**src/rtl/axi_read_arbiter.sv**
```systemverilog
// axi_read_arbiter
// Shares one AXI4 read address/data channel pair between the instruction-fetch
// and data-load requesters. Grants go into a single-entry AR holding register
// tagged with a per-requester ID. Returning R beats are steered back by ID.
// Each requester may have one read outstanding, so both reads can overlap.
module axi_read_arbiter #(
  parameter logic [3:0] INST_ID = 4'd0,
  parameter logic [3:0] DATA_ID = 4'd1
) (
  input  logic        clock,
  input  logic        reset,

  // instruction-fetch requester
  input  logic        inst_request,
  input  logic [1:0]  inst_size,
  input  logic [31:0] inst_address,
  output logic        inst_address_ready,
  output logic [31:0] inst_read_data,
  output logic        inst_data_ready,

  // data-load requester
  input  logic        data_request,
  input  logic [1:0]  data_size,
  input  logic [31:0] data_address,
  output logic        data_address_ready,
  output logic [31:0] data_read_data,
  output logic        data_data_ready,

  // AXI read address channel
  output logic [3:0]  axi_read_address_id,
  output logic [31:0] axi_read_address,
  output logic [7:0]  axi_read_address_length,
  output logic [2:0]  axi_read_address_size,
  output logic [1:0]  axi_read_address_burst,
  output logic [1:0]  axi_read_address_lock,
  output logic [3:0]  axi_read_address_cache,
  output logic [2:0]  axi_read_address_protection,
  output logic        axi_read_address_valid,
  input  logic        axi_read_address_ready,

  // AXI read data channel
  input  logic [3:0]  axi_read_data_id,
  input  logic [31:0] axi_read_data,
  input  logic [1:0]  axi_read_data_response,
  input  logic        axi_read_data_last,
  input  logic        axi_read_data_valid,
  output logic        axi_read_data_ready,

  output logic        protocol_error
);

  localparam int NREQ     = 2;
  localparam int REQ_INST = 0;
  localparam int REQ_DATA = 1;

  typedef enum logic [1:0] {
    ST_IDLE   = 2'd0,
    ST_QUEUED = 2'd1,
    ST_WAIT_R = 2'd2
  } req_state_t;

  // requester-indexed views of the two ports
  logic [NREQ-1:0]       req_vec;
  logic [NREQ-1:0][3:0]  id_vec;
  logic [NREQ-1:0]       eligible;
  logic [NREQ-1:0]       grant;
  logic [NREQ-1:0]       r_match;
  logic [NREQ-1:0]       data_ready_vec;
  logic [NREQ-1:0][31:0] read_data_vec;

  // AR holding register
  logic        ar_full_reg,  ar_full_next;
  logic        ar_owner_reg, ar_owner_next;
  logic [3:0]  ar_id_reg,    ar_id_next;
  logic [31:0] ar_addr_reg,  ar_addr_next;
  logic [1:0]  ar_size_reg,  ar_size_next;

  // index of the requester granted most recently (0 = instruction)
  logic        last_grant_reg, last_grant_next;

  logic        r_ready_reg;
  logic        protocol_error_reg;

  logic        ar_fire;
  logic        ar_free;
  logic        r_fire;

  assign req_vec = {data_request, inst_request};
  assign id_vec  = {DATA_ID, INST_ID};

  assign ar_fire = ar_full_reg & axi_read_address_ready;
  // The register can take a new grant in the same cycle its current entry leaves.
  assign ar_free = ~ar_full_reg | axi_read_address_ready;
  assign r_fire  = axi_read_data_valid & r_ready_reg;

  genvar gi;
  generate
    for (gi = 0; gi < NREQ; gi++) begin : g_req
      localparam logic OWNER = (gi == REQ_DATA);

      req_state_t  state_reg, state_next;
      logic        data_ready_reg;
      logic [31:0] read_data_reg;

      assign eligible[gi] = req_vec[gi] & (state_reg == ST_IDLE);
      // A beat belongs to this requester only while it waits for one.
      assign r_match[gi]  = r_fire & (axi_read_data_id == id_vec[gi]) &
                            (state_reg == ST_WAIT_R);

      // Requester state register
      always_ff @(posedge clock) begin
        if (reset) begin
          state_reg <= ST_IDLE;
        end else begin
          state_reg <= state_next;
        end
      end

      // Requester next-state: IDLE -> QUEUED -> WAIT_R -> IDLE
      always_comb begin
        state_next = state_reg;
        case (state_reg)
          ST_IDLE:   if (grant[gi]) state_next = ST_QUEUED;
          ST_QUEUED: if (ar_fire && (ar_owner_reg == OWNER)) state_next = ST_WAIT_R;
          ST_WAIT_R: if (r_match[gi]) state_next = ST_IDLE;
          default:   state_next = ST_IDLE;
        endcase
      end

      // Returned word capture and one-cycle delivery pulse
      always_ff @(posedge clock) begin
        if (reset) begin
          data_ready_reg <= 1'b0;
          read_data_reg  <= 32'd0;
        end else begin
          data_ready_reg <= r_match[gi];
          if (r_match[gi]) begin
            read_data_reg <= axi_read_data;
          end
        end
      end

      assign data_ready_vec[gi] = data_ready_reg;
      assign read_data_vec[gi]  = read_data_reg;
    end
  endgenerate

  // Arbitration: a lone eligible requester wins; on a tie the one not granted last wins
  always_comb begin
    grant = '0;
    if (!reset && ar_free) begin
      if (&eligible) begin
        if (last_grant_reg == 1'b0) begin
          grant[REQ_DATA] = 1'b1;
        end else begin
          grant[REQ_INST] = 1'b1;
        end
      end else begin
        grant = eligible;
      end
    end
  end

  // AR register next value: a new grant overrides the entry leaving this cycle
  always_comb begin
    ar_full_next    = ar_full_reg;
    ar_owner_next   = ar_owner_reg;
    ar_id_next      = ar_id_reg;
    ar_addr_next    = ar_addr_reg;
    ar_size_next    = ar_size_reg;
    last_grant_next = last_grant_reg;
    if (ar_fire) begin
      ar_full_next = 1'b0;
    end
    if (|grant) begin
      ar_full_next    = 1'b1;
      ar_owner_next   = grant[REQ_DATA];
      ar_id_next      = grant[REQ_DATA] ? DATA_ID      : INST_ID;
      ar_addr_next    = grant[REQ_DATA] ? data_address : inst_address;
      ar_size_next    = grant[REQ_DATA] ? data_size    : inst_size;
      last_grant_next = grant[REQ_DATA];
    end
  end

  // AR register and arbitration history
  always_ff @(posedge clock) begin
    if (reset) begin
      ar_full_reg    <= 1'b0;
      ar_owner_reg   <= 1'b0;
      ar_id_reg      <= 4'd0;
      ar_addr_reg    <= 32'd0;
      ar_size_reg    <= 2'd0;
      last_grant_reg <= 1'b0;
    end else begin
      ar_full_reg    <= ar_full_next;
      ar_owner_reg   <= ar_owner_next;
      ar_id_reg      <= ar_id_next;
      ar_addr_reg    <= ar_addr_next;
      ar_size_reg    <= ar_size_next;
      last_grant_reg <= last_grant_next;
    end
  end

  // R channel is always accepted once out of reset
  always_ff @(posedge clock) begin
    if (reset) begin
      r_ready_reg <= 1'b0;
    end else begin
      r_ready_reg <= 1'b1;
    end
  end

  // Sticky flag for stray IDs, error responses and beats without last
  always_ff @(posedge clock) begin
    if (reset) begin
      protocol_error_reg <= 1'b0;
    end else if (r_fire && ((r_match == '0) ||
                            (axi_read_data_response != 2'b00) ||
                            !axi_read_data_last)) begin
      protocol_error_reg <= 1'b1;
    end
  end

  // Output decode
  always_comb begin
    inst_address_ready = grant[REQ_INST];
    data_address_ready = grant[REQ_DATA];
    inst_data_ready    = data_ready_vec[REQ_INST];
    data_data_ready    = data_ready_vec[REQ_DATA];
    inst_read_data     = read_data_vec[REQ_INST];
    data_read_data     = read_data_vec[REQ_DATA];
  end

  assign axi_read_address_id         = ar_id_reg;
  assign axi_read_address            = ar_addr_reg;
  assign axi_read_address_length     = 8'd0;
  assign axi_read_address_size       = {1'b0, ar_size_reg};
  assign axi_read_address_burst      = 2'b01;
  assign axi_read_address_lock       = 2'd0;
  assign axi_read_address_cache      = 4'd0;
  assign axi_read_address_protection = 3'd0;
  assign axi_read_address_valid      = ar_full_reg;
  assign axi_read_data_ready         = r_ready_reg;
  assign protocol_error              = protocol_error_reg;

endmodule

```
**config.mk**
```make
export PLATFORM = asap7
export DESIGN_NAME = axi_read_arbiter
export DESIGN_NICKNAME = d
export VERILOG_FILES = /design/src/rtl/axi_read_arbiter.sv
export SDC_FILE = /design/constraint.sdc
export NUM_CORES = 1
export LEC_CHECK = 0
export ABC_AREA = 1
export BUFFER_PORTS_ARGS = -buffer_cell BUFx2_ASAP7_75t_R
export CAP_MARGIN = 15
export CORE_MARGIN = 1
export CORE_UTILIZATION = 29
export CORNER = WC
export CTS_BUF_LIST = BUFx16f_ASAP7_75t_R
export DETAILED_ROUTE_END_ITERATION = 12
export SLEW_MARGIN = 20
export SYNTH_ARGS = -nofsm -noshare
export SYNTH_HDL_FRONTEND = slang
export SYNTH_SLANG_ARGS = --single-unit
```
**constraint.sdc**
```tcl
# times in ps, capacitances in fF
create_clock -name clock -period 440 [get_ports clock]
set_input_delay 44 -clock clock [delete_from_list [all_inputs] [get_ports clock]]
set_output_delay 44 -clock clock [all_outputs]
set_load 5 [all_outputs]
```
==> results.json, run 1 <==
{
  "hpwl_um": 1450,
  "fin_crit_sh": 0.949,
  "max_clock_freq_mhz": 2390,
  "cpPeakStageDelay_ps": 101,
  "ir_drop_mv": 2.71,
  "grt_util_all_layers": 0.0645,
  "grt_pass1_wl_um": 2800,
  "syn_avg_cell_area_um2": 0.128,
  "tightest_slew_ps": 232,
  "worstPathArrival_ps": 374,
  "ys_ff_latch": 108,
  "numPortBuffers": 218,
  "cap_violations": 0,
  "synth_top_area_cell": "DFFHQNx1",
  "globalplace.congestion": 0.525,
  "p_leak_nw": 1350,
  "cts_setup_buffers": 0,
  "ys_warn_count": 1,
  "cp_cell_sequence": "INVx3 > AOI21x1 > NAND2x2 > NOR2x2 > BUFx2",
  "core_region_area_um2": 263,
  "drc": 0,
  "cts.sinks": 108,
  "path_delay_family": "flip-flops",
  "holdBufCountCts": 0,
  "cts_root_buf": "BUFx16f",
  "numCtsBuffers": 9,
  "die_w_um": 18.3,
  "wl_m3_um": 700,
  "synthTopCellsByArea": "DFFHQNx1 41%, AOI21x1 21%, OAI21x1 11%",
  "p_total_mw": 0.581,
  "via_per_inst": 6.02,
  "final_common_cell": "BUFx2",
  "drv_slew": 0,
  "clkTransAtPathRegs_ps": 20,
  "rsz0062_at_grt": "no",
  "crit_slowest_cell": "DFFHQNx1",
  "finClkSkew_ps": 5.20,
  "placed_cells": 922,
  "fin_ws_ps": 22.3,
  "yosysSeqAreaShare": 0.409,
  "drt-total-wl_um": 1790,
  "post-place-ws_ps": 59.3,
  "outcome": "finished, final reports clean",
  "rows": 60,
  "layout_common_cells": "224 x BUFx2, 140 x AOI21x1, 113 x INVx1, 108 x DFFHQNx1, 72 x OAI21x1",
  "yosys.area.top_type_share": 0.409,
  "vias": 5652,
  "ant_nets": 0,
  "initialDrtViolationCount": 74,
  "hold_class": "in2reg",
  "drtPass1Iterations": 3,
  "clk_latency_ps": 68,
  "tns_ps": 0,
  "ys_types": 24,
  "max-clock-path-buffers": 2,
  "grt_max_degree": 56,
  "wl_per_cell_um": 1.91,
  "setup_viol": 0,
  "wirelength_m2_um": 770,
  "antenna_cells": 0,
  "cts_tree": "built",
  "htree_levels": 3,
  "powerDensity_mw_per_mm2": 5860,
  "layout.nets": 927,
  "crit_path_end_kind": "output pin",
  "grt_pass1_vias": 5430,
  "post_layout_nonfiller_instances": 939,
  "syn_to_final_growth_pct": 28.7,
  "grt.overflow.total": 0,
  "critPathMaxFanout": 11,
  "hold_violations": 0,
  "holdWs_ps": 1.81,
  "path_class": "reg2out",
  "cts-resized-gates": 0,
  "netlist_area_um2": 77.0,
  "cp.buffers_inverters": 2,
  "route.m4.wl_um": 241,
  "cp-start-kind": "flop",
  "period_needed_ps": 418,
  "dieArea_um2": 335,
  "ioPinCount": 242,
  "relSlewSlack": 0.276,
  "cp.required_ps": 396,
  "die_h_um": 18.3,
  "drive_gt1_frac": 0.411,
  "syn_inst": 603,
  "start_util": 0.292
}
## synth_stat cells (all sizes together)
| library cell | number |
|---|---|
| OR3 | 1 |
| INV | 118 |
| BUF | 66 |
| NAND3 | 1 |
| NAND2 | 10 |
| DFFHQN | 108 |
| OAI21 | 72 |
| OR2 | 4 |
| AOI21 | 140 |
| OA21 | 64 |
| AO21 | 5 |
| OR4 | 2 |
| TIEHI | 1 |
| NOR2 | 10 |
| TIELO | 1 |
## layout make-up
| type | count | area, um2 |
|---|---|---|
| Tie cell | 23 | 1.01 |
| Multi-Input combinational cell | 309 | 34.4 |
| Clock buffer | 11 | 3.53 |
| Timing Repair Buffer | 245 | 19.2 |
| Fill cell | 1360 | 164 |
| Clock inverter | 5 | 0.656 |
| Tap cell | 120 | 3.50 |
| Sequential cell | 108 | 31.5 |
| Inverter | 118 | 5.28 |
## tightest hold or removal path: cells and delay by family
kind / cells / cell delay [ps]
buffers and inverters: 1 / 24
AO/OA/AOI/OAI: 2 / 22
## per-stage QoR
| step | area, um2 | util |
|---|---|---|
| finish | 99.1 | 0.376 |
| global route | 99.1 | 0.376 |
| CTS | 98.6 | 0.375 |
| detailed placement | 94.4 | 0.359 |
| global placement | 94.4 | 0.359 |
| floorplan | 77.9 | - |
## cells by family after synthesis
logic type	count (synthesis)	share of synthesized area
flip-flops	108	0.409
AO/OA/AOI/OAI	281	0.412
AND/OR/NAND/NOR	28	0.0354
other	2	0.00114
buffers and inverters	184	0.143
## per-layer routing
layer  GRT usage  share of wire  vias to the layer above
M5        0.0214          0.042                        0
M2         0.151           0.43                     2889
M3         0.105           0.39                      352
M7             0              0                        -
M4        0.0447           0.13                       99
M6             0              0                        0
M1             -              -                     2312
## worst paths after layout
| kind | start | to | slack (ps) | cells after the start |
|---|---|---|---|---|
| worst max-delay path | axi_read_address_valid | data_address_ready | 22 | 5 |
| worst min register to register | protocol_error | protocol_error | 80 | 1 |
| worst min-delay path | inst_address[30] | axi_read_address[30] | 2 | 3 |
| worst max register to register | g_req[0].state_reg[0] | axi_read_address[13] | 57 | 5 |
## where the power goes
part           total [mW]  internal [mW]  switching (mW)
Clock               0.233          0.139          0.0937
Combinational       0.104         0.0357          0.0677
Sequential          0.244          0.241         0.00277
Total               0.581          0.415           0.164
Note: power is estimated with default switching activity, not from simulation.
==> run 2, diff against run 1 <==
==> constraint.sdc (replaced) <==
# times in ps, capacitances in fF
create_clock -name clock -period 448 [get_ports clock]
set_input_delay 44.8 -clock clock [delete_from_list [all_inputs] [get_ports clock]]
set_output_delay 44.8 -clock clock [all_outputs]
set_load 5 [all_outputs]
==> results.json, run 2 (synthesis results as in run 1) <==
{
  "dieArea_um2": 335,
  "grt_util_all_layers": 0.0651,
  "numCtsBuffers": 9,
  "tightest_slew_ps": 239,
  "grt_pass1_wl_um": 2840,
  "post-place-ws_ps": 63.4,
  "fin_ws_ps": 31.2,
  "reg2regPathDepth": 5,
  "powerDensity_mw_per_mm2": 5640,
  "cts_tree": "built",
  "clkTransAtPathRegs_ps": 21,
  "critPathMaxFanout": 4,
  "hold_class": "in2reg",
  "globalplace.congestion": 0.534,
  "drive_gt1_frac": 0.411,
  "r2r-end": "axi_read_address[19]",
  "vias": 5710,
  "setup_viol": 0,
  "core_region_area_um2": 263,
  "via_per_inst": 6.08,
  "cp_cell_sequence": "INVx3 > AOI21x1 > INVx2 > NOR2x1 > OAI21x1 > INVx1 > BUFx2",
  "layout.nets": 927,
  "htree_levels": 3,
  "p_leak_nw": 1350,
  "cpPeakStageDelay_ps": 102,
  "hold_violations": 0,
  "path_delay_family": "buffers and inverters",
  "cp.required_ps": 403,
  "final_common_cell": "BUFx2",
  "antenna_cells": 0,
  "numPortBuffers": 218,
  "drv_slew": 0,
  "drc": 0,
  "die_w_um": 18.3,
  "cts_root_buf": "BUFx16f",
  "ant_nets": 0,
  "holdWs_ps": 2.47,
  "max-clock-path-buffers": 2,
  "internal_power_mw": 0.389,
  "relSlewSlack": 0.252,
  "drtPass1Iterations": 3,
  "initialDrtViolationCount": 68,
  "wirelength_m2_um": 770,
  "grt.overflow.total": 0,
  "path_class": "reg2out",
  "hold_depth": 3,
  "fin_crit_sh": 0.930,
  "crit_path_end_kind": "output pin",
  "hp-start": "inst_address[6]",
  "finClkSkew_ps": 5.29,
  "route.m4.wl_um": 253,
  "drt-total-wl_um": 1800,
  "wl_per_cell_um": 1.91,
  "ir_drop_mv": 2.38,
  "cts.sinks": 108,
  "cap_violations": 0,
  "rows": 60,
  "swShare": 0.301,
  "power_frac_seq": 0.429,
  "die_h_um": 18.3,
  "start_util": 0.292,
  "regToRegStartpoint": "g_req[0].state_reg[0]",
  "hpwl_um": 1400,
  "wl_m3_um": 703,
  "p_comb_frac": 0.183,
  "cp.buffers_inverters": 4,
  "rsz0062_at_grt": "no",
  "period_needed_ps": 417,
  "tns_ps": 0,
  "worstPathArrival_ps": 372,
  "grt_pass1_vias": 5510,
  "outcome": "finished, final reports clean",
  "ioPinCount": 242,
  "fin_util": 0.376,
  "grt_max_degree": 57,
  "crit_slowest_cell": "DFFHQNx1",
  "cp-start-kind": "flop",
  "p_sw_mw": 0.168,
  "r2r_setup_slack_ps": 53,
  "clkPwrFrac": 0.387,
  "max_clock_freq_mhz": 2400,
  "layout_common_cells": "227 x BUFx2, 140 x AOI21x1, 113 x INVx1, 108 x DFFHQNx1, 72 x OAI21x1",
  "holdPathEnd": "axi_read_address[6]",
  "clk_latency_ps": 69,
  "syn_to_final_growth_pct": 28.5,
  "cts-resized-gates": 0
}
run 2: cell count changes in the layout (fill, tap and decap cells not counted), moves of 2 or more:
cell,before,now
BUFx2,224,227
BUFx6f,9,13
BUFx16f,11,9
BUFx5,5,3
CKINVDCx8,0,2
BUFx3,6,2
run 2: area by class of cell:
type | count | area [um2]
clock inverters | 7 | 1.36
well taps | 120 | 3.50
inverters | 118 | 5.28
multi-input cells | 309 | 34.4
clock buffers | 9 | 2.89
repair buffers | 245 | 19.0
tie cells | 23 | 1.01
flip-flops and latches | 108 | 31.5
fillers | 1330 | 164
run 2: power groups by stage:
stage	Sequential, mW	Clock [mW]	Combinational, mW
2_1_floorplan	0.246	0	0.0761
3_5_place_dp	0.246	0	0.102
5_1_grt	0.239	0.226	0.108
6_report	0.239	0.216	0.102
3_3_place_gp	0.246	0	0.102
4_1_cts	0.240	0.220	0.102
run 2: worst max-delay path by stage:
stage / startpoint / end / slack, ps / cells past startpoint
after CTS: g_req[0].state_reg[0] / data_address_ready / 8 / 4
after floorplan: axi_read_address_valid / axi_read_address[10] / 68 / 7
after detailed placement: g_req[0].state_reg[0] / axi_read_address[29] / 63 / 6
after global placement: g_req[1].state_reg[1] / data_read_data[4] / 63 / 6
final: axi_read_address_valid / inst_address_ready / 31 / 7
after global routing: axi_read_address_valid / inst_address_ready / 15 / 7
run 2: what timing repair did:
action                                 CTS  global route
hold buffers                             0             1
setup endpoints to repair                0             1
endpoints found under the hold margin    0             1
setup buffers                            0             5
run 2: metal layers:
metal  track usage  share of wire
M7               0              0
M6               0              0
M5          0.0195          0.039
M4          0.0443           0.14
M3           0.105           0.39
M2           0.156           0.43
run 2: per-stage QoR:
stage	instances	total power [mW]	area [um2]
6_report	939	0.558	98.9
5_1_grt	939	0.573	98.9
4_1_cts	933	0.562	98.5
3_5_place_dp	917	0.349	94.2
3_3_place_gp	917	0.348	94.2
2_1_floorplan	624	0.322	77.9
run 2: worst min-delay path, cell delays in order:
cell,delay [ps]
BUFx2,24
OAI21x1,11
AOI21x1,12
==> run 3, diff against run 2 <==
--- a/config.mk
+++ b/config.mk
@@ -6,7 +6,7 @@
 export NUM_CORES = 1
 export LEC_CHECK = 0
 export ABC_AREA = 1
-export BUFFER_PORTS_ARGS = -buffer_cell BUFx2_ASAP7_75t_R
+export BUFFER_PORTS_ARGS = -buffer_cell BUFx4_ASAP7_75t_R
 export CAP_MARGIN = 15
 export CORE_MARGIN = 1
 export CORE_UTILIZATION = 29
==> results.json, run 3 (synthesis results as in run 1) <==
{
  "outcome": "finished, final reports clean",
  "finClkSkew_ps": 5.99,
  "path_class": "reg2out",
  "final_common_cell": "BUFx4",
  "path_delay_family": "buffers and inverters",
  "layout_common_cells": "217 x BUFx4, 140 x AOI21x1, 113 x INVx1, 108 x DFFHQNx1, 72 x OAI21x1",
  "hold_violations": 0,
  "rsz0062_at_grt": "no",
  "max_clock_freq_mhz": 2390,
  "hold_class": "in2reg",
  "crit_slowest_cell": "DFFHQNx1",
  "via_per_inst": 6.03,
  "tns_ps": 0,
  "cp.required_ps": 403,
  "fin_crit_sh": 0.934,
  "drive_gt1_frac": 0.408,
  "grt_util_all_layers": 0.0670,
  "relSlewSlack": 0.239,
  "numCtsBuffers": 9,
  "wl_per_cell_um": 1.96,
  "hold_depth": 3,
  "wirelength_m2_um": 762,
  "antenna_cells": 0,
  "p_total_mw": 0.568,
  "p_leak_nw": 1600,
  "post-place-ws_ps": 63.2,
  "drc": 0,
  "cp_cell_sequence": "INVx3 > AOI21x1 > INVx2 > NOR2x1 > OAI21x1 > INVx1 > BUFx4",
  "max-clock-path-buffers": 2,
  "period_needed_ps": 419,
  "cts-resized-gates": 0,
  "vias": 5628,
  "ioPinCount": 242,
  "critPathMaxFanout": 4,
  "cts_tree": "built",
  "crit_path_start": "axi_read_address_valid",
  "crit_path_end_kind": "output pin",
  "r2r_setup_slack_ps": 54,
  "globalplace.congestion": 0.523,
  "wl_m3_um": 721,
  "clkTransAtPathRegs_ps": 22,
  "syn_to_final_growth_pct": 36.4,
  "grt_max_degree": 57,
  "dieArea_um2": 335,
  "grt_pass1_vias": 5486,
  "die_h_um": 18.3,
  "worstPathArrival_ps": 374,
  "initialDrtViolationCount": 44,
  "reg2regPathDepth": 5,
  "holdPathEnd": "axi_read_address[28]",
  "hp-start": "inst_address[28]",
  "numPortBuffers": 218,
  "htree_levels": 3,
  "tightest_slew_ps": 243,
  "cpPeakStageDelay_ps": 102,
  "drt-total-wl_um": 1830,
  "r2r-end": "axi_read_address[19]",
  "holdBufCountCts": 0,
  "cts.sinks": 108,
  "rows": 60,
  "route.m4.wl_um": 276,
  "cap_violations": 0,
  "core_region_area_um2": 263,
  "regToRegStartpoint": "g_req[0].state_reg[0]",
  "powerDensity_mw_per_mm2": 5410,
  "layout.nets": 922,
  "cts_setup_buffers": 0,
  "ant_nets": 0,
  "cts_root_buf": "BUFx16f",
  "clk_latency_ps": 69,
  "die_w_um": 18.3,
  "setup_viol": 0,
  "cp.buffers_inverters": 4,
  "ir_drop_mv": 2.22,
  "start_util": 0.292,
  "hpwl_um": 1440,
  "cp-start-kind": "flop",
  "fin_ws_ps": 29.5,
  "drv_slew": 0,
  "grt_pass1_wl_um": 2880,
  "grt.overflow.total": 0,
  "drtPass1Iterations": 4
}
-- run 3: changes by cell type in the layout (fill, tap and decap cells not counted), moves of 2 or more --
cell	delta
BUFx4	+217
INVx6	-2
BUFx2	-221
INVx3	+2
-- run 3: cell type report --
type                            count  area, um2
Timing Repair Buffer              240       24.9
Inverter                          118       5.28
Tie cell                           23       1.01
Clock buffer                        9       2.89
Sequential cell                   108       31.5
Fill cell                        1326        158
Multi-Input combinational cell    309       34.4
Clock inverter                      7       1.56
Tap cell                          120       3.50
-- run 3: how the worst max path moves through the flow --
stage | to | slack [ps] | cells past startpoint
floorplan | axi_read_address[10] | 68 | 7
global placement | axi_read_address[19] | 65 | 5
detailed placement | axi_read_address[19] | 63 | 5
CTS | inst_address_ready | 27 | 7
global route | inst_address_ready | 11 | 7
finish | inst_address_ready | 29 | 7
-- run 3: worst register-to-register path: stages (launching register included) --
cell,delay (ps)
DFFHQNx1,95
NAND3x1,63
NOR2x2,37
BUFx3,84
OAI21x1,82
AOI21x1,24
-- run 3: per-layer routing --
metal | vias to the layer above | track usage | part of all wire
M7 | - | 0 | 0
M6 | 0 | 0 | 0
M5 | 0 | 0.0185 | 0.036
M4 | 102 | 0.0508 | 0.15
M3 | 361 | 0.107 | 0.39
M2 | 2863 | 0.158 | 0.42
M1 | 2302 | - | -
-- run 3: power breakdown --
part / internal (mW) / leakage (nW) / switching (mW)
registers: 0.236 / 282 / 0.00271
clock network: 0.117 / 77.5 / 0.0985
logic: 0.0456 / 1240 / 0.0658
-- run 3: metrics by stage --
stage                     utilization  cell area (um2)  instances  hold WS, ps
after floorplan                     -             77.9        624         48.1
after global routing            0.399              105        934         10.1
final                           0.399              105        934         12.9
after detailed placement        0.382              101        918         81.8
after global placement          0.382              101        918         79.7
after CTS                       0.399              105        934         12.2
